This design was run with a modified .lib file in place of the original IHP SG13G2 PDK's. Gate delays, capacitances and power were changed (see the excerpt below), so these are not the results of the original IHP SG13G2. The PDK's .lef, .gds and wire RC files are unchanged.

## config.mk

```make
export PLATFORM = ihp-sg13g2
export DESIGN_NAME = bist_response_compactor
export DESIGN_NICKNAME = d
export VERILOG_FILES = /design/src/rtl/bist_response_compactor.sv
export SDC_FILE = /design/constraint.sdc
export NUM_CORES = 1
export LEC_CHECK = 0
export BUFFER_PORTS_ARGS = -buffer_cell sg13g2_buf_4
export CORE_ASPECT_RATIO = 2
export CORE_MARGIN = 20
export CORE_UTILIZATION = 56
export CTS_BUF_LIST = sg13g2_buf_4 sg13g2_buf_8
export DETAILED_ROUTE_END_ITERATION = 8
export LIB_FILES = /design/modified/sg13g2_stdcell_typ_1p20V_25C.lib
export PLACE_DENSITY = 0.89
export SLEW_MARGIN = 20
export SYNTH_ARGS = -nofsm -noshare
export SYNTH_HDL_FRONTEND = slang
export SYNTH_SLANG_ARGS = --single-unit
```

## constraint.sdc

```tcl
create_clock -name clk -period 1.4 [get_ports clk]
set_input_delay 0 -clock clk [delete_from_list [all_inputs] [get_ports clk]]
set_output_delay 0 -clock clk [all_outputs]
set_load 0.01 [all_outputs]
```

## src/rtl/bist_response_compactor.sv

```systemverilog
// BIST response compactor: folds accepted response vectors into a Galois MISR
// and compares the final signature with a golden value. Optional RESP_XMASK_EN adds an xmask port.
module bist_response_compactor #(
   parameter int unsigned WIDTH       = 32,
   parameter int unsigned CNT_W       = 16,
   parameter int unsigned PATTERN_CNT = 256,
   parameter logic [31:0] MISR_POLY   = 32'h04C11DB7,
   parameter logic [31:0] MISR_SEED   = 32'h00000000
) (
   input  logic             clk,
   input  logic             rst,
   input  logic             start,
   input  logic [WIDTH-1:0] golden,
   input  logic             resp_valid,
   input  logic [WIDTH-1:0] resp_data,
`ifdef RESP_XMASK_EN
   input  logic [WIDTH-1:0] xmask,
`endif
   output logic             resp_ready,
   output logic             busy,
   output logic             done,
   output logic             pass,
   output logic [WIDTH-1:0] signature,
   output logic [CNT_W-1:0] pat_count
);

   localparam logic [WIDTH-1:0] POLY     = WIDTH'(MISR_POLY);
   localparam logic [WIDTH-1:0] SEED     = WIDTH'(MISR_SEED);
   localparam logic [CNT_W-1:0] LAST_IDX = CNT_W'(PATTERN_CNT - 1);

   typedef enum logic [1:0] {
      IDLE = 2'd0,
      RUN  = 2'd1,
      CMP  = 2'd2,
      DONE = 2'd3
   } state_t;

   state_t           state, state_d;
   logic [WIDTH-1:0] sig_d;
   logic [CNT_W-1:0] cnt_d;
   logic             done_d, pass_d, ready_d, busy_d;
   logic [WIDTH-1:0] data_in;
   logic [WIDTH-1:0] misr_next;
   logic             xfer;

`ifdef RESP_XMASK_EN
   assign data_in = resp_data & ~xmask;
`else
   assign data_in = resp_data;
`endif

   // resp_ready is already a registered decode of state==RUN
   assign xfer      = resp_valid & resp_ready;
   assign misr_next = {signature[WIDTH-2:0], 1'b0}
                    ^ (signature[WIDTH-1] ? POLY : '0)
                    ^ data_in;

   // Next-state and next-output logic
   always_comb begin
      state_d = state;
      sig_d   = signature;
      cnt_d   = pat_count;
      done_d  = done;
      pass_d  = pass;

      case (state)
         IDLE, DONE: begin
            if (start) begin
               state_d = RUN;
               sig_d   = SEED;
               cnt_d   = '0;
               done_d  = 1'b0;
               pass_d  = 1'b0;
            end
         end
         RUN: begin
            if (xfer) begin
               sig_d = misr_next;
               cnt_d = pat_count + CNT_W'(1);
               if (pat_count == LAST_IDX) begin
                  state_d = CMP;
               end
            end
         end
         CMP: begin
            pass_d  = (signature == golden);
            done_d  = 1'b1;
            state_d = DONE;
         end
         default: begin
            state_d = IDLE;
         end
      endcase

      ready_d = (state_d == RUN);
      busy_d  = (state_d == RUN) || (state_d == CMP);
   end

   // State and output registers
   always_ff @(posedge clk or posedge rst) begin
      if (rst) begin
         state      <= IDLE;
         signature  <= SEED;
         pat_count  <= '0;
         done       <= 1'b0;
         pass       <= 1'b0;
         resp_ready <= 1'b0;
         busy       <= 1'b0;
      end else begin
         state      <= state_d;
         signature  <= sig_d;
         pat_count  <= cnt_d;
         done       <= done_d;
         pass       <= pass_d;
         resp_ready <= ready_d;
         busy       <= busy_d;
      end
   end

endmodule

```

## ihp-sg13g2_excerpts/config.mk

```make
# Some lines of ihp-sg13g2/config.mk
# The design's config.mk overrides what is set with ?=.
export DONT_USE_CELLS += \
sg13g2_lgcp_1 \
sg13g2_sighold \
sg13g2_slgcp_1 \
sg13g2_dfrbp_2
export IO_PLACER_V ?= Metal2
export IO_PLACER_H ?= Metal3
export MIN_ROUTING_LAYER    ?= Metal2
export MAX_ROUTING_LAYER    ?= Metal5
```

## ihp-sg13g2_excerpts/tech.lef

```lef
# Some lines of ihp-sg13g2/lef/sg13g2_tech.lef
LAYER Metal1
  TYPE ROUTING ;
  DIRECTION HORIZONTAL ;
  PITCH 0.42 ;
  WIDTH 0.16 ;
END Metal1
LAYER Metal2
  TYPE ROUTING ;
  DIRECTION VERTICAL ;
  PITCH 0.48 ;
  WIDTH 0.20 ;
END Metal2
LAYER Metal3
  TYPE ROUTING ;
  DIRECTION HORIZONTAL ;
  PITCH 0.42 ;
  WIDTH 0.20 ;
END Metal3
LAYER Metal4
  TYPE ROUTING ;
  DIRECTION VERTICAL ;
  PITCH 0.48 ;
  WIDTH 0.20 ;
END Metal4
LAYER Metal5
  TYPE ROUTING ;
  DIRECTION HORIZONTAL ;
  PITCH 0.42 ;
  WIDTH 0.20 ;
END Metal5
# Some lines of ihp-sg13g2/lef/sg13g2_stdcell.lef
SITE CoreSite
  CLASS CORE ;
  SIZE 0.48 BY 3.78 ;
END CoreSite
```

## ihp-sg13g2_excerpts/setRC.tcl

```tcl
# Some lines of ihp-sg13g2/setRC.tcl
# kohm/um and pF/um, for estimates until the routed wires are extracted.
set_layer_rc -layer Metal2 -resistance 2.53519E-03 -capacitance 1.69121E-04
set_layer_rc -layer Metal3 -resistance 1.54329E-03 -capacitance 1.82832E-04
set_layer_rc -layer Metal4 -resistance 6.31424E-04 -capacitance 1.66454E-04
set_layer_rc -layer Metal5 -resistance 6.84051E-04 -capacitance 8.57431E-05
set_wire_rc -signal -resistance 2.07259E-03 -capacitance 1.73072E-04
set_wire_rc -clock -resistance 2.48603E-03 -capacitance 1.44812E-04
```

## ihp-sg13g2_excerpts/modified/cells.lib

```liberty
/* Modified .lib (not the original IHP SG13G2 values) */
/* Excerpt of the modified library that the flow read. Cells: for some kinds of gate, the type with
   the most total area after synthesis of the first run. Some cells of the worst setup path after
   layout of the first run are included. Some of that path's arcs have their delay table, with only
   the index points near the path's slews and loads. Where several tables fit an arc's edges, the
   slowest sets its delay; tables that set no delay on this path are left out. The other tables are
   samples, cut to their first index points. Other cells, attributes and tables are omitted. */
/* /design/modified/sg13g2_stdcell_typ_1p20V_25C.lib (modified) */
library (sg13g2_stdcell_typ_1p20V_25C) {
  delay_model : table_lookup;
  capacitive_load_unit (1,pf);
  leakage_power_unit : "1pW";
  time_unit : "1ns";
  voltage_unit : "1V";
  nom_voltage : 1.2;
  power_lut_template (POWER_7x7ds1) {
    variable_1 : input_transition_time;
    variable_2 : total_output_net_capacitance;
  }
  lu_table_template (TIMING_DELAY_7x7ds1) {
    variable_1 : input_net_transition;
    variable_2 : total_output_net_capacitance;
  }
  power_lut_template (passive_POWER_7x1ds1) {
    variable_1 : input_transition_time;
  }
  cell (sg13g2_a21o_1) {
    area : 12.7008;
    cell_leakage_power : 112.39;
    pin (X) {
      direction : "output";
      function : "((A1*A2)+B1)";
    }
    pin (A1) {
      direction : "input";
      capacitance : 0.00282628;
      rise_capacitance : 0.00281838;
      fall_capacitance : 0.0028342;
    }
    pin (A2) {
      direction : "input";
      capacitance : 0.00291963;
      rise_capacitance : 0.00296545;
      fall_capacitance : 0.00287381;
    }
    pin (B1) {
      direction : "input";
      capacitance : 0.0027369;
      rise_capacitance : 0.0028038;
      fall_capacitance : 0.00267;
    }
  }
  cell (sg13g2_a21oi_1) {
    area : 9.072;
    pin (Y) {
      direction : "output";
      function : "!((A1*A2)+B1)";
      timing () {
        related_pin : "A2";
        timing_sense : negative_unate;
        timing_type : combinational;
        cell_rise (TIMING_DELAY_7x7ds1) {
          index_1 ("0.0186, 0.0966");
          index_2 ("0.0234, 0.039, 0.0648");
          values ( \
            "0.100684, 0.149471, 0.230153", \
            "0.118604, 0.167467, 0.248122" \
          );
        }
      }
    }
    pin (A1) {
      direction : "input";
      capacitance : 0.00313448;
      rise_capacitance : 0.00310536;
      fall_capacitance : 0.0031636;
    }
    pin (A2) {
      direction : "input";
      capacitance : 0.00317147;
      rise_capacitance : 0.00321965;
      fall_capacitance : 0.00312329;
    }
    pin (B1) {
      direction : "input";
      capacitance : 0.00299342;
      rise_capacitance : 0.00306675;
      fall_capacitance : 0.0029201;
    }
  }
  cell (sg13g2_and2_1) {
    area : 9.072;
    cell_leakage_power : 99.0792;
    pin (X) {
      direction : "output";
      function : "(A*B)";
      timing () {
        related_pin : "A";
        timing_sense : positive_unate;
        timing_type : combinational;
        cell_rise (TIMING_DELAY_7x7ds1) {
          index_1 ("0.0186, 0.0966");
          index_2 ("0.001, 0.0234, 0.039");
          values ( \
            "0.0662975, 0.135082, 0.178785", \
            "0.0984872, 0.168245, 0.211872" \
          );
        }
      }
    }
    pin (A) {
      direction : "input";
      capacitance : 0.00277139;
      rise_capacitance : 0.00277336;
      fall_capacitance : 0.00276941;
    }
    pin (B) {
      direction : "input";
      capacitance : 0.00276437;
      rise_capacitance : 0.00282256;
      fall_capacitance : 0.00270619;
    }
  }
  cell (sg13g2_buf_1) {
    area : 7.2576;
    cell_leakage_power : 86.0473;
    pin (X) {
      direction : "output";
      function : "A";
      timing () {
        related_pin : "A";
        timing_sense : positive_unate;
        timing_type : combinational;
        cell_rise (TIMING_DELAY_7x7ds1) {
          index_1 ("0.0186, 0.0966");
          index_2 ("0.0234, 0.039, 0.0648");
          values ( \
            "0.061117, 0.0842122, 0.122334", \
            "0.0790908, 0.102224, 0.140286" \
          );
        }
      }
    }
    pin (A) {
      direction : "input";
      capacitance : 0.00287451;
      rise_capacitance : 0.00291177;
      fall_capacitance : 0.00283724;
    }
  }
  cell (sg13g2_buf_2) {
    area : 9.072;
    pin (X) {
      direction : "output";
      function : "A";
      timing () {
        related_pin : "A";
        timing_sense : positive_unate;
        timing_type : combinational;
        cell_rise (TIMING_DELAY_7x7ds1) {
          index_1 ("0.0186, 0.0966, 0.174, 0.3294");
          index_2 ("0.001, 0.0468");
          values ( \
            "0.0297162, 0.0668871", \
            "0.0495595, 0.0873032", \
            "0.0623985, 0.100927", \
            "0.0809798, 0.12175" \
          );
        }
      }
    }
    pin (A) {
      direction : "input";
      capacitance : 0.00332646;
      rise_capacitance : 0.00338201;
      fall_capacitance : 0.00327091;
    }
  }
  cell (sg13g2_dfrbpq_1) {
    area : 48.9888;
    cell_leakage_power : 224.627;
    pin (Q) {
      direction : "output";
      function : "IQ";
      timing () {
        related_pin : "CLK";
        timing_sense : non_unate;
        timing_type : rising_edge;
        cell_rise (TIMING_DELAY_7x7ds1) {
          index_1 ("0.0186, 0.0966");
          index_2 ("0.001, 0.0234");
          values ( \
            "0.0890978, 0.126287", \
            "0.110513, 0.14803" \
          );
        }
      }
    }
    pin (CLK) {
      direction : "input";
      capacitance : 0.00301895;
      rise_capacitance : 0.00323659;
      fall_capacitance : 0.00276504;
      internal_power () {
        rise_power (passive_POWER_7x1ds1) {
          index_1 ("0.0186, 0.0966");
          values ( \
            "0.0125934, 0.012153" \
          );
        }
      }
    }
    pin (D) {
      direction : "input";
      capacitance : 0.00154739;
      rise_capacitance : 0.00153639;
      fall_capacitance : 0.00155839;
    }
    pin (RESET_B) {
      direction : "input";
      capacitance : 0.00554446;
      rise_capacitance : 0.00555528;
      fall_capacitance : 0.00553543;
    }
    ff (IQ,IQN) {
      clear : "RESET_B'";
      clocked_on : "CLK";
      next_state : "D";
    }
  }
  cell (sg13g2_inv_1) {
    area : 5.4432;
    cell_leakage_power : 33.3917;
    pin (Y) {
      direction : "output";
      function : "!(A)";
      timing () {
        related_pin : "A";
        timing_sense : negative_unate;
        timing_type : combinational;
        cell_rise (TIMING_DELAY_7x7ds1) {
          index_1 ("0.0186, 0.0966");
          index_2 ("0.001, 0.0234");
          values ( \
            "0.0150122, 0.0619747", \
            "0.0290784, 0.0929867" \
          );
        }
      }
    }
    pin (A) {
      direction : "input";
      capacitance : 0.00286745;
      rise_capacitance : 0.0029192;
      fall_capacitance : 0.00281571;
    }
  }
  cell (sg13g2_nand2_1) {
    area : 7.2576;
    cell_leakage_power : 68.2463;
    pin (Y) {
      direction : "output";
      function : "!(A*B)";
      timing () {
        related_pin : "A";
        timing_sense : negative_unate;
        timing_type : combinational;
        cell_rise (TIMING_DELAY_7x7ds1) {
          index_1 ("0.0186, 0.0966");
          index_2 ("0.001, 0.0234");
          values ( \
            "0.0140852, 0.0538534", \
            "0.0270975, 0.0802981" \
          );
        }
      }
    }
    pin (A) {
      direction : "input";
      capacitance : 0.00369399;
      rise_capacitance : 0.00374738;
      fall_capacitance : 0.0036406;
    }
    pin (B) {
      direction : "input";
      capacitance : 0.00381199;
      rise_capacitance : 0.00396292;
      fall_capacitance : 0.00366106;
    }
  }
  cell (sg13g2_nor3_1) {
    area : 9.072;
    cell_leakage_power : 44.6895;
    pin (Y) {
      direction : "output";
      function : "!(A+B+C)";
      timing () {
        related_pin : "A";
        timing_sense : negative_unate;
        timing_type : combinational;
        cell_rise (TIMING_DELAY_7x7ds1) {
          index_1 ("0.0186, 0.0966");
          index_2 ("0.001, 0.0234");
          values ( \
            "0.0660193, 0.237018", \
            "0.0880124, 0.260566" \
          );
        }
      }
    }
    pin (A) {
      direction : "input";
      capacitance : 0.00316153;
      rise_capacitance : 0.00311864;
      fall_capacitance : 0.00320441;
    }
    pin (B) {
      direction : "input";
      capacitance : 0.00317337;
      rise_capacitance : 0.00316328;
      fall_capacitance : 0.00318347;
    }
    pin (C) {
      direction : "input";
      capacitance : 0.0030437;
      rise_capacitance : 0.00312499;
      fall_capacitance : 0.00296241;
    }
  }
  cell (sg13g2_o21ai_1) {
    area : 9.072;
    cell_leakage_power : 78.5168;
    pin (Y) {
      direction : "output";
      function : "!((A1+A2)*B1)";
      timing () {
        related_pin : "A1";
        timing_sense : negative_unate;
        timing_type : combinational;
        cell_fall (TIMING_DELAY_7x7ds1) {
          index_1 ("0.0186, 0.0966, 0.174");
          index_2 ("0.001, 0.0234, 0.039");
          values ( \
            "0.0245616, 0.0749335, 0.109231", \
            "0.0388025, 0.0935741, 0.12812", \
            "0.0476396, 0.109338, 0.145248" \
          );
        }
      }
      timing () {
        related_pin : "B1";
        timing_sense : negative_unate;
        timing_type : combinational;
        when : "(!A1 * A2)";
        cell_rise (TIMING_DELAY_7x7ds1) {
          index_1 ("0.0186, 0.0966");
          index_2 ("0.001, 0.0234, 0.039");
          values ( \
            "0.013892, 0.0550474, 0.08276", \
            "0.0264958, 0.0780457, 0.106361" \
          );
        }
      }
      internal_power () {
        related_pin : "B1";
        rise_power (POWER_7x7ds1) {
          index_1 ("0.0186, 0.0966, 0.174");
          index_2 ("0.001, 0.0234, 0.039");
          values ( \
            "0.00231303, 0.00301445, 0.00300404", \
            "0.00210356, 0.00269209, 0.00274531", \
            "0.00230607, 0.00249452, 0.00268075" \
          );
        }
      }
    }
    pin (A1) {
      direction : "input";
      capacitance : 0.00370871;
      rise_capacitance : 0.0038106;
      fall_capacitance : 0.00360681;
    }
    pin (A2) {
      direction : "input";
      capacitance : 0.00367466;
      rise_capacitance : 0.00388029;
      fall_capacitance : 0.00346903;
    }
    pin (B1) {
      direction : "input";
      capacitance : 0.00353059;
      rise_capacitance : 0.00362958;
      fall_capacitance : 0.0034316;
    }
  }
  cell (sg13g2_or3_1) {
    area : 12.7008;
    cell_leakage_power : 102.415;
    pin (X) {
      direction : "output";
      function : "(A+B+C)";
      timing () {
        related_pin : "A";
        timing_sense : positive_unate;
        timing_type : combinational;
        cell_rise (TIMING_DELAY_7x7ds1) {
          index_1 ("0.0186, 0.0966, 0.174");
          index_2 ("0.001, 0.0234");
          values ( \
            "0.0342149, 0.0700644", \
            "0.0558843, 0.0919428", \
            "0.0706167, 0.107254" \
          );
        }
      }
    }
    pin (A) {
      direction : "input";
      capacitance : 0.00295742;
      rise_capacitance : 0.00296948;
      fall_capacitance : 0.00294537;
    }
    pin (B) {
      direction : "input";
      capacitance : 0.0028815;
      rise_capacitance : 0.00292339;
      fall_capacitance : 0.0028396;
    }
    pin (C) {
      direction : "input";
      capacitance : 0.00273951;
      rise_capacitance : 0.0028493;
      fall_capacitance : 0.00262973;
    }
  }
  cell (sg13g2_xnor2_1) {
    area : 14.5152;
    cell_leakage_power : 114.913;
    pin (Y) {
      direction : "output";
      function : "!(A^B)";
      timing () {
        related_pin : "A";
        timing_sense : non_unate;
        timing_type : combinational;
        cell_rise (TIMING_DELAY_7x7ds1) {
          index_1 ("0.0186, 0.0966");
          index_2 ("0.001, 0.0234, 0.039");
          values ( \
            "0.0299179, 0.102528, 0.151991", \
            "0.0450658, 0.120221, 0.169883" \
          );
        }
      }
      internal_power () {
        related_pin : "B";
        rise_power (POWER_7x7ds1) {
          index_1 ("0.0186, 0.0966");
          index_2 ("0.001, 0.0234, 0.039");
          values ( \
            "0.00771602, 0.00768395, 0.0075089", \
            "0.00738895, 0.00754187, 0.00750471" \
          );
        }
      }
    }
    pin (A) {
      direction : "input";
      capacitance : 0.00562179;
      rise_capacitance : 0.00565498;
      fall_capacitance : 0.0055886;
    }
    pin (B) {
      direction : "input";
      capacitance : 0.00508831;
      rise_capacitance : 0.00510961;
      fall_capacitance : 0.00506701;
    }
  }
}
```

Results with the modified .lib:
Yosys cells after proc, flatten, opt, wreduce, memory -nomap -nowiden
Cells that the tools add are included.

storage, ports and cells
  bits of input ports = 68
  bits in registers = 54

operators by class
  $add $sub $neg = 1
  equality and inequality tests = 9
  reduce and logical (&&, ||, !) cells = 7
  bitwise operators = 3
  muxes and demuxes = 14

operator list
  kind                                            number
  two-way mux 32 bit                              2
  one-hot mux 32 bit (2 select lines)             1
  == test 32 bit                                  1
  two-way mux 16 bit                              2
  one-hot mux 16 bit (2 select lines)             1
  bitwise XOR 32 x 27 -> 32 bit                   1
  bitwise XOR 32 bit                              1
  two-way mux 27 bit                              1
  adder 16 x 1 -> 16 bit, second input constant   1
  == test 16 x 8 -> 1 bit, second input constant  1
  == test 2 bit, second input constant            3
  two-way mux 2 bit                               3
  one-hot mux 2 bit (3 select lines)              1
  == test 2 x 1 -> 1 bit, second input constant   2
  inequality test 2 bit, second input constant    2
  one-hot mux 1 bit (2 select lines)              2
  nonzero test 2 bit                              2
  AND reduction 3 bit                             1
  zero test 2 bit                                 1
  AND reduction 2 bit                             1
  OR reduction 2 bit                              1
  AND 1 bit                                       1
  logical OR 1 bit                                1
  two-way mux 1 bit                               1

Depth between registers and ports, before layout
Gate-level depths: netlist of the first run.

  depth after elaboration = 6
  depth in mapped cells = 7

Least setup slack after synthesis of the first run
No wires, ideal clock.

  path kind = register to register
  from = register pat_count[2]
  to = register pat_count[7]
  library setup time = 0.066 ns
  slack = 0.691 ns
  data arrival time = 0.643 ns
  cell stages (with the launch flop) = 6
  cells stage by stage = dfrbpq_1 -> and4_1 -> and2_2 -> nand3_1 -> a21o_1 -> a21o_1

on the way
  cells in the longest elaborated chain, start to end = 3

ends and longest elaborated chain
  item                                 RTL line  text
  start, declared                      24        output logic [CNT_W-1:0] pat_count
  start signal, assigned               112       pat_count <= cnt_d;
  adder 16 x 1 -> 16 bit               79        cnt_d = pat_count + CNT_W'(1);
  two-way mux 16 bit                   77        if (xfer) begin
  one-hot mux 16 bit (2 select lines)  66        case (state)

Every way passes these cells. The select of a mux whose other input is x is not followed.
A chain may end at the register's enable or synchronous reset.

Worst setup path in the final report of the first run
  from = register state[1]
  to = register pat_count[2]

on the way
  cells in the longest elaborated chain, start to end = 4
  elaborated cells between the ends (all ways) = 9

ends and longest elaborated chain
  item                                                                          RTL line  text
  start, declared                                                               38        state_t state, state_d;
  start signal, assigned                                                        110       state <= state_d;
  == test 2 bit or zero test 2 bit (tied branches)                              66
  OR reduction 2 bit                                                            66
  inequality test 2 bit (no source line) or nonzero test 2 bit (tied branches)  --
  AND reduction 3 bit (no source line)                                          --

Several ways; a longest one is shown, not always the timed one.

The excerpt's cells in the synthesized netlist of the first run
cells by type
  cell                           number  area of all instances (um2)
  dfrbpq_1                       54      2645.4
  xnor2_1                        52      754.8
  o21ai_1                        59      535.2
  nand2_1                        43      312.1
  a21o_1                         9       114.3
  buf_1                          13      94.3
  nor3_1                         8       72.6
  a21oi_1                        7       63.5
  and2_1                         4       36.3
  inv_1                          3       16.3
  or3_1                          1       12.7
  types not in the excerpt (12)  72      816.4
  all cells                      325     5474.0

Slew, load and delay along the final worst setup path of the first run
Loads are pin plus wire capacitance. Wire resistance can move a delay away from a plain table lookup.

launch
  path kind = register to register
  launch clock arrival = 0.1185 ns

arc by arc
  cell      pins    transitions  input wire delay (ns)  input transition (ns)  output load (pF)  arc delay (ns)
  dfrbpq_1  CLK->Q  rise->rise   0.0000                 0.0248                 0.0080            0.1023
  buf_1     A->X    rise->rise   0.0001                 0.0241                 0.0366            0.0819
  o21ai_1   A1->Y   rise->fall   0.0001                 0.0819                 0.0046            0.0447
  a21oi_1   A2->Y   fall->rise   0.0000                 0.0272                 0.0289            0.1198
  buf_2     A->X    rise->rise   0.0002                 0.1390                 0.0393            0.0880
  buf_2     A->X    rise->rise   0.0009                 0.0482                 0.0244            0.0563
  buf_1     A->X    rise->rise   0.0001                 0.0317                 0.0360            0.0826
  buf_1     A->X    rise->rise   0.0005                 0.0807                 0.0459            0.1084
  o21ai_1   A1->Y   rise->fall   0.0000                 0.1017                 0.0080            0.0567
  o21ai_1   B1->Y   fall->rise   0.0001                 0.0375                 0.0057            0.0261

at the end point
  data arrival time = 0.8875 ns
  required time = 1.4503 ns
  slack = 0.5628 ns

Results with the modified .lib:
==> results of run 1 <==
-- worst max path at each step --
stage	slack (ps)	endpoint	startpoint
final	560	pat_count[2]	state[1]
after global routing	510	signature[0]	state[1]
after CTS	580	pat_count[2]	state[1]
after detailed placement	590	pat_count[2]	state[1]
after global placement	620	pat_count[7]	state[0]
after floorplan	590	busy	rst
-- layer usage --
layer	track usage, %	vias to the layer above
Metal5	0	-
Metal4	0.403	0
Metal1	-	1469
Metal3	11.7	138
Metal2	32.9	1349
-- flip-flops by register name (all words and copies together), names as in the netlist --
| name | flops |
|---|---|
| busy | 1 |
| done | 1 |
| pass | 1 |
| pat_count | 16 |
| resp_ready | 1 |
| signature | 32 |
| state | 2 |
-- kinds of logic after synthesis --
kind of cell | synth area share [%]
and+or+nand+nor | 16.5
xor gates and xnor gates | 19.9
DFF | 48.3
AOI/OAI and AO/OA | 13.2
buffers and inverters | 2.02
-- stage by stage --
| step | cell area [um^2] | worst slack [ps] | hold WS [ps] | cells | util (%) |
|---|---|---|---|---|---|
| 6_report | 7730 | 563 | 22.1 | 486 | 81.7 |
| 4_1_cts | 7730 | 580 | 13.1 | 486 | 81.7 |
| 3_5_place_dp | 7300 | 588 | 108 | 457 | 77.1 |
| 3_3_place_gp | 7300 | 623 | 108 | 457 | 77.1 |
| 2_1_floorplan | 5470 | 593 | 73.8 | 325 | - |
| 5_1_grt | 7730 | 508 | 7.89 | 486 | 81.7 |
-- final cells by class --
cell class,count,area share [%]
Multi-Input combinational cell,255,35.1
Sequential cell,54,34.2
Clock buffer,9,1.69
Timing Repair Buffer,163,28.6
Inverter,3,0.211
Clock inverter,2,0.141
-- Yosys cell counts --
cell | count | area [um^2]
a21o_1 | 9 | 114
a21oi_1 | 7 | 63.5
a22oi_1 | 1 | 10.8
and2_1 | 4 | 36.3
and2_2 | 1 | 10.9
and4_1 | 1 | 14.5
buf_1 | 13 | 94.3
dfrbpq_1 | 54 | 2650
inv_1 | 3 | 16.3
nand2_1 | 43 | 312
nand2b_1 | 7 | 63.5
nand3_1 | 8 | 72.6
nand4_1 | 9 | 98.0
nor2_1 | 8 | 58.1
nor2_2 | 2 | 21.8
nor2b_1 | 5 | 45.4
nor3_1 | 8 | 72.6
nor3_2 | 2 | 32.7
nor4_1 | 5 | 54.4
o21ai_1 | 59 | 535
or3_1 | 1 | 12.7
xnor2_1 | 52 | 755
xor2_1 | 23 | 334
-- power by group --
group	switching (mW)	internal, mW	total (mW)
sequential	0.454	3.03	3.48
clock	0.346	0.203	0.549
combinational	0.731	0.905	1.64
total	1.53	4.14	5.67
-- critical path, stage by stage, from the launching register on --
cell	delay [ps]
dfrbpq_1	100
buf_1	80
o21ai_1	40
a21oi_1	120
buf_2	90
buf_2	60
buf_1	80
buf_1	110
o21ai_1	60
o21ai_1	30
==> impl_metrics.yaml, run 1 <==
sta:
  rsz0062_at_grt: "no"
  timing.final.crit_share_pct: 59.8
  tightest_slew_ps: 201
  drv_fanout: 0
  drv_slew: 0
  finalSetupViolations: 0
  relSlewSlack_pct: 92.0
  fin_crit_ps: 837
  finalSetupTns_ps: 0
  fmax_mhz: 1190
  finalHoldViolCount: 0
  finClkSkew_ps: 2.16
clock_tree:
  cts_tree: "built"
  numCtsBuffers: 9
  insertion_delay_ps: 120
  clock-sinks: 54
  clk_path_buf_depth: 2
  cts_root_buf: "buf_4"
  cts.repair.resized: 0
  htreeDepth: 3
  cts_hold_buf: 18
  cts_setup_buffers: 0
  clkSlewWorstSetupHoldPaths_ps: 30
routing:
  first_iter_violations: 261
  route.detailed.drc: 0
  via_per_inst: 6.08
  drt-wirelength-per-cell_um: 30.2
  wl_metal2_um: 8690
  ant_nets: 0
  num_vias: 2956
  top_layer_used: "Metal4"
  route.metal3.wl_um: 5010
  metal4_length_um: 966
  drt-total-wl_um: 14700
  firstDrtPassIters: 4
global_routing:
  grt_max_degree: 9
  grt_pass1_wl_um: 21600
  grt_pass1_vias: 2844
  antenna_found_initial: 0
  track_usage_pct: 10.4
  grt.overflow.total: 0
layout:
  fin_nets: 554
  final_common_cell: "buf_4"
  final_cell_mix: "buf_4 (128), o21ai_1 (59), dfrbpq_1 (54), xnor2_1 (52), nand2_1 (43)"
  antennaDiodeCount: 0
  nFillCells: 381
  multiInputGateArea_um2: 2720
  syn2layout_area_growth_pct: 41.3
  seqCellArea_um2: 2650
  drive_above_1_share_pct: 27.8
yosys:
  syn-cell-area_um2: 5470
  synth.avg_cell_area_um2: 16.8
  yosysSeqAreaShare_pct: 48.3
  yosysWarnings: 1
  syn_nets: 393
  syn_inst: 325
  synth_cell_types: 23
  ys_seq_elements: 54
power:
  power_density_nw_per_um2: 733
  leakagePower_nw: 109
  total_power_mw: 5.67
  peakVddDrop_uv: 8050
placement:
  io_buffers: 119
  dp_hpwl_um: 11600
  globalplace.congestion: 0.577
worst_setup_path:
  r2r_slack_ps: 560
  cp_max_fo: 8
  worst_ep_required_time_ps: 1450
  reg2regPathDepth: 9
  critPathCaptureType: "flop"
  critPathLaunchType: "flop"
  r2r_end: "pat_count[2]"
  r2r_start: "state[1]"
  cp_data_arrival_time_ps: 890
  path_class: "flop to flop"
floorplan:
  die_w_um: 110
  io_pins: 120
  core_um2: 9470
  initial_core_util_pct: 57.8
  die_area_um2: 19800
  placementRows: 36
  tap_cells: 0
  die_h_um: 180
run_status:
  status: "finished, final reports clean"
hold_path:
  hold_path.class: "input port to flop"
  whs_path_depth: 4
  worstHoldStart: "resp_data[10]"
  worstHoldEndpoint: "signature[10]"
job:
  maxCapViolations: 0
(Power assumes the default switching activity.)
==> inputs of run 2 (changes only) <==
CORE_UTILIZATION = 52   (was 56)
PLACE_DENSITY = 0.83   (was 0.89)
clock period = 0.8 ns   (was 1.4 ns; I/O delays follow)
Results with the modified .lib:
==> impl_metrics.yaml, run 2 (same netlist as run 1, synthesis figures left out) <==
run_status:
  status: "finished, final reports clean"
worst_setup_path:
  critPathLaunchType: "flop"
  r2r_slack_ps: 60
  r2r_end: "signature[7]"
  cp_data_arrival_time_ps: 760
  r2r_start: "state[1]"
  critPathCaptureType: "flop"
  path_class: "flop to flop"
  worst_ep_required_time_ps: 820
  cp_max_fo: 8
  reg2regPathDepth: 8
global_routing:
  track_usage_pct: 9.66
  grt_pass1_vias: 2817
  grt_max_degree: 9
  grt_pass1_wl_um: 21000
  antenna_found_initial: 0
  grt.overflow.total: 0
floorplan:
  tap_cells: 0
  placementRows: 37
  io_pins: 120
  die_w_um: 113
  core_um2: 10100
  die_area_um2: 20800
  die_h_um: 185
  initial_core_util_pct: 54.4
layout:
  reg_top3: "signature x32, pat_count x16, state x2"
  largest_reg_flops: 32
  fin_nets: 547
  antennaDiodeCount: 0
  final_cell_mix: "buf_4 (119), o21ai_1 (59), dfrbpq_1 (54), xnor2_1 (52), nand2_1 (43)"
  drive_above_1_share_pct: 28.8
  syn2layout_area_growth_pct: 39.0
  nFillCells: 475
  top_register: "signature"
  final_common_cell: "buf_4"
power:
  peakVddDrop_uv: 33300
  power_density_nw_per_um2: 1350
  leakagePower_nw: 128
routing:
  route.detailed.drc: 0
  wl_metal2_um: 8460
  num_vias: 2842
  first_iter_violations: 189
  via_per_inst: 5.93
  ant_nets: 0
  drt-wirelength-per-cell_um: 29.3
  metal4_length_um: 608
  route.metal3.wl_um: 4960
  drt-total-wl_um: 14000
  firstDrtPassIters: 4
sta:
  rsz0062_at_grt: "no"
  setup_ws_ps: 64.2
  relSlewSlack_pct: 91.6
  fin_crit_ps: 736
  finClkSkew_ps: 2.29
  tightest_slew_ps: 211
  hold_slack_ps: 17.1
  finalSetupViolations: 0
  fmax_mhz: 1360
  finalSetupTns_ps: 0
  finalHoldViolCount: 0
  drv_slew: 0
  drv_fanout: 0
  timing.final.crit_share_pct: 92.0
clock_tree:
  htreeDepth: 3
  insertion_delay_ps: 90
  clkSlewWorstSetupHoldPaths_ps: 20
  cts_tree: "built"
  numCtsBuffers: 9
  clock-sinks: 54
  clk_path_buf_depth: 2
  cts_root_buf: "buf_8"
  cts_hold_buf: 0
hold_path:
  whs_path_depth: 3
  worstHoldEndpoint: "signature[15]"
  hold_path.class: "input port to flop"
  worstHoldStart: "resp_data[15]"
placement:
  io_buffers: 119
  globalplace.congestion: 0.581
  dpl_worst_slack_ps: 58.5
  dp_hpwl_um: 11800
job:
  maxCapViolations: 0
run 2: area by class of cell:
cell class / instances / area [um^2] / share of cell area, %
flip-flops and latches: 54 / 2650 / 34.8
clock inverters: 2 / 10.9 / 0.143
repair buffers: 156 / 2000 / 26.3
inverters: 3 / 18.1 / 0.238
multi-input cells: 255 / 2720 / 35.7
clock buffers: 9 / 212 / 2.79
run 2: worst max-delay path, cell delays in order, from the launching register on:
cell and delay, ps:
dfrbpq_1 120, buf_1 80, nor2b_1 40, nor2b_1 60
a21oi_1 100, buf_2 90, buf_1 100, nand2_1 50
o21ai_1 20
run 2: worst max-delay path by stage:
stage | end | start | slack (ps)
after global placement | pat_count[7] | pat_count[2] | 80
after global routing | pat_count[7] | pat_count[0] | 7
after floorplan | pat_count[7] | pat_count[2] | 90
after detailed placement | pat_count[7] | pat_count[2] | 60
final | signature[7] | state[1] | 60
after CTS | pat_count[7] | pat_count[2] | 50
run 2: metal layers:
layer / vias to the layer above / share of wire (%) / global-route usage [%]
Metal3: 109 / 35 / 11.5
Metal1: 1461 / - / -
Metal5: - / 0.014 / 0
Metal2: 1270 / 60 / 28.9
Metal4: 2 / 4.3 / 0.628
run 2: per-stage QoR:
| step | power, mW | utilization [%] | std cells | area [um^2] |
|---|---|---|---|---|
| finish | 10.2 | 75.5 | 479 | 7610 |
| global route | 10.7 | 75.5 | 479 | 7610 |
| CTS | 10.3 | 75.5 | 478 | 7600 |
| detailed placement | 8.87 | 73.3 | 467 | 7380 |
| global placement | 8.78 | 73.3 | 467 | 7380 |
| floorplan | 7.37 | - | 325 | 5480 |
run 2: what timing repair did:
action	4_1_cts	5_1_grt
setup buffers	0	1
resized for setup	0	0
endpoints found under the setup margin	0	1
run 2: where the power goes:
part,internal (mW),switching [mW]
clock network,0.700,0.696
registers,5.31,0.741
logic,1.55,1.23
==> inputs of run 3 (changes only) <==
REMOVE_ABC_BUFFERS = 1   (was not set)
Results with the modified .lib:
==> impl_metrics.yaml, run 3 (same netlist as run 1, synthesis figures left out) <==
layout:
  final_cell_mix: "buf_4 (122), o21ai_1 (59), dfrbpq_1 (54), xnor2_1 (52), nand2_1 (43)"
  nFillCells: 443
  syn2layout_area_growth_pct: 40.4
  instances_no_fill: 484
  final_common_cell: "buf_4"
  drive_above_1_share_pct: 30.0
  fin_nets: 552
  reg_top3: "signature x32, pat_count x16, state x2"
  antennaDiodeCount: 0
  top_register: "signature"
  largest_reg_flops: 32
floorplan:
  die_w_um: 113
  placementRows: 37
  initial_core_util_pct: 54.4
  core_um2: 10100
  die_h_um: 185
  tap_cells: 0
  die_area_um2: 20800
  io_pins: 120
sta:
  finalHoldViolCount: 0
  fin_crit_ps: 742
  drv_slew: 0
  fmax_mhz: 1350
  relSlewSlack_pct: 92.8
  tightest_slew_ps: 180
  finalSetupTns_ps: 0
  rsz0062_at_grt: "no"
  drv_fanout: 0
  finClkSkew_ps: 1.92
  finalSetupViolations: 0
  hold_slack_ps: 15.9
  timing.final.crit_share_pct: 92.8
worst_setup_path:
  path_class: "flop to flop"
  critPathLaunchType: "flop"
  worst_ep_required_time_ps: 830
  critPathCaptureType: "flop"
  cp_data_arrival_time_ps: 770
  cp_max_fo: 5
global_routing:
  grt_pass1_vias: 2796
  track_usage_pct: 9.50
  antenna_found_initial: 0
  grt.overflow.total: 0
  grt_max_degree: 9
  grt_pass1_wl_um: 20700
placement:
  dp_cells: 473
  dp_hpwl_um: 11900
  globalplace.congestion: 0.554
  io_buffers: 119
routing:
  firstDrtPassIters: 4
  via_per_inst: 5.75
  route.detailed.drc: 0
  drt-wirelength-per-cell_um: 28.9
  drt-total-wl_um: 14000
  ant_nets: 0
  first_iter_violations: 179
  num_vias: 2783
run_status:
  status: "finished, final reports clean"
clock_tree:
  clock-sinks: 54
  insertion_delay_ps: 90
  htreeDepth: 3
  clkSlewWorstSetupHoldPaths_ps: 20
  numCtsBuffers: 9
  clk_path_buf_depth: 2
  cts_hold_buf: 0
  cts_root_buf: "buf_8"
  cts_tree: "built"
power:
  power_density_nw_per_um2: 1330
  leakagePower_nw: 129
  peakVddDrop_uv: 9500
  total_power_mw: 10.2
job:
  maxCapViolations: 0
hold_path:
  hold_path.class: "input port to flop"
run 3: power breakdown:
part	internal [mW]	switching (mW)	total, mW
registers	5.31	0.719	6.03
logic	1.58	1.24	2.82
clock network	0.700	0.693	1.39
total	7.59	2.65	10.2
run 3: path summary, 6_finish.rpt:
kind / from / end / slack [ps] / cells after the start
worst max-delay path: pat_count[3] / pat_count[7] / 60 / 5
worst min-delay path: resp_data[27] / signature[27] / 20 / 3
worst max register to register: pat_count[3] / pat_count[7] / 60 / 5
worst min register to register: pass / pass / 170 / 2
max in group asynchronous: rst / busy / 460 / 4
min in group asynchronous: rst / signature[13] / 140 / 2
run 3: critical path: stages, from the launching register on:
cell,delay [ps]
dfrbpq_1,130
and4_1,200
and2_2,150
nand3_1,70
a21o_1,70
a21o_1,60
run 3: what timing repair did:
item                       4_1_cts  5_1_grt
setup buffers                    0        0
setup endpoints to repair        0        1
resized for setup                0        0
run 3: metal layers:
layer	vias up	wire length [um]	global-route usage, %
Metal1	1464	-	-
Metal2	1263	8570	28.1
Metal3	54	5060	12.0
Metal4	2	347	0
Metal5	-	2	0
run 3: cell type report:
cell class / count / area [um^2] / area share (%)
multi-input combinational: 255 / 2720 / 35.4
sequential: 54 / 2650 / 34.4
timing repair buffer: 161 / 2080 / 27.1
clock buffer: 9 / 212 / 2.76
inverter: 3 / 16.3 / 0.212
clock inverter: 2 / 10.9 / 0.142
run 3: per-stage QoR:
stage               cell area, um^2  util [%]  setup slack (ps)
detailed placement             7460      74.1              47.7
global placement               7460      74.1              62.1
finish                         7690      76.3              58.0
global route                   7690      76.3              1.10
floorplan                      5380         -              -354
CTS                            7690      76.3              38.5
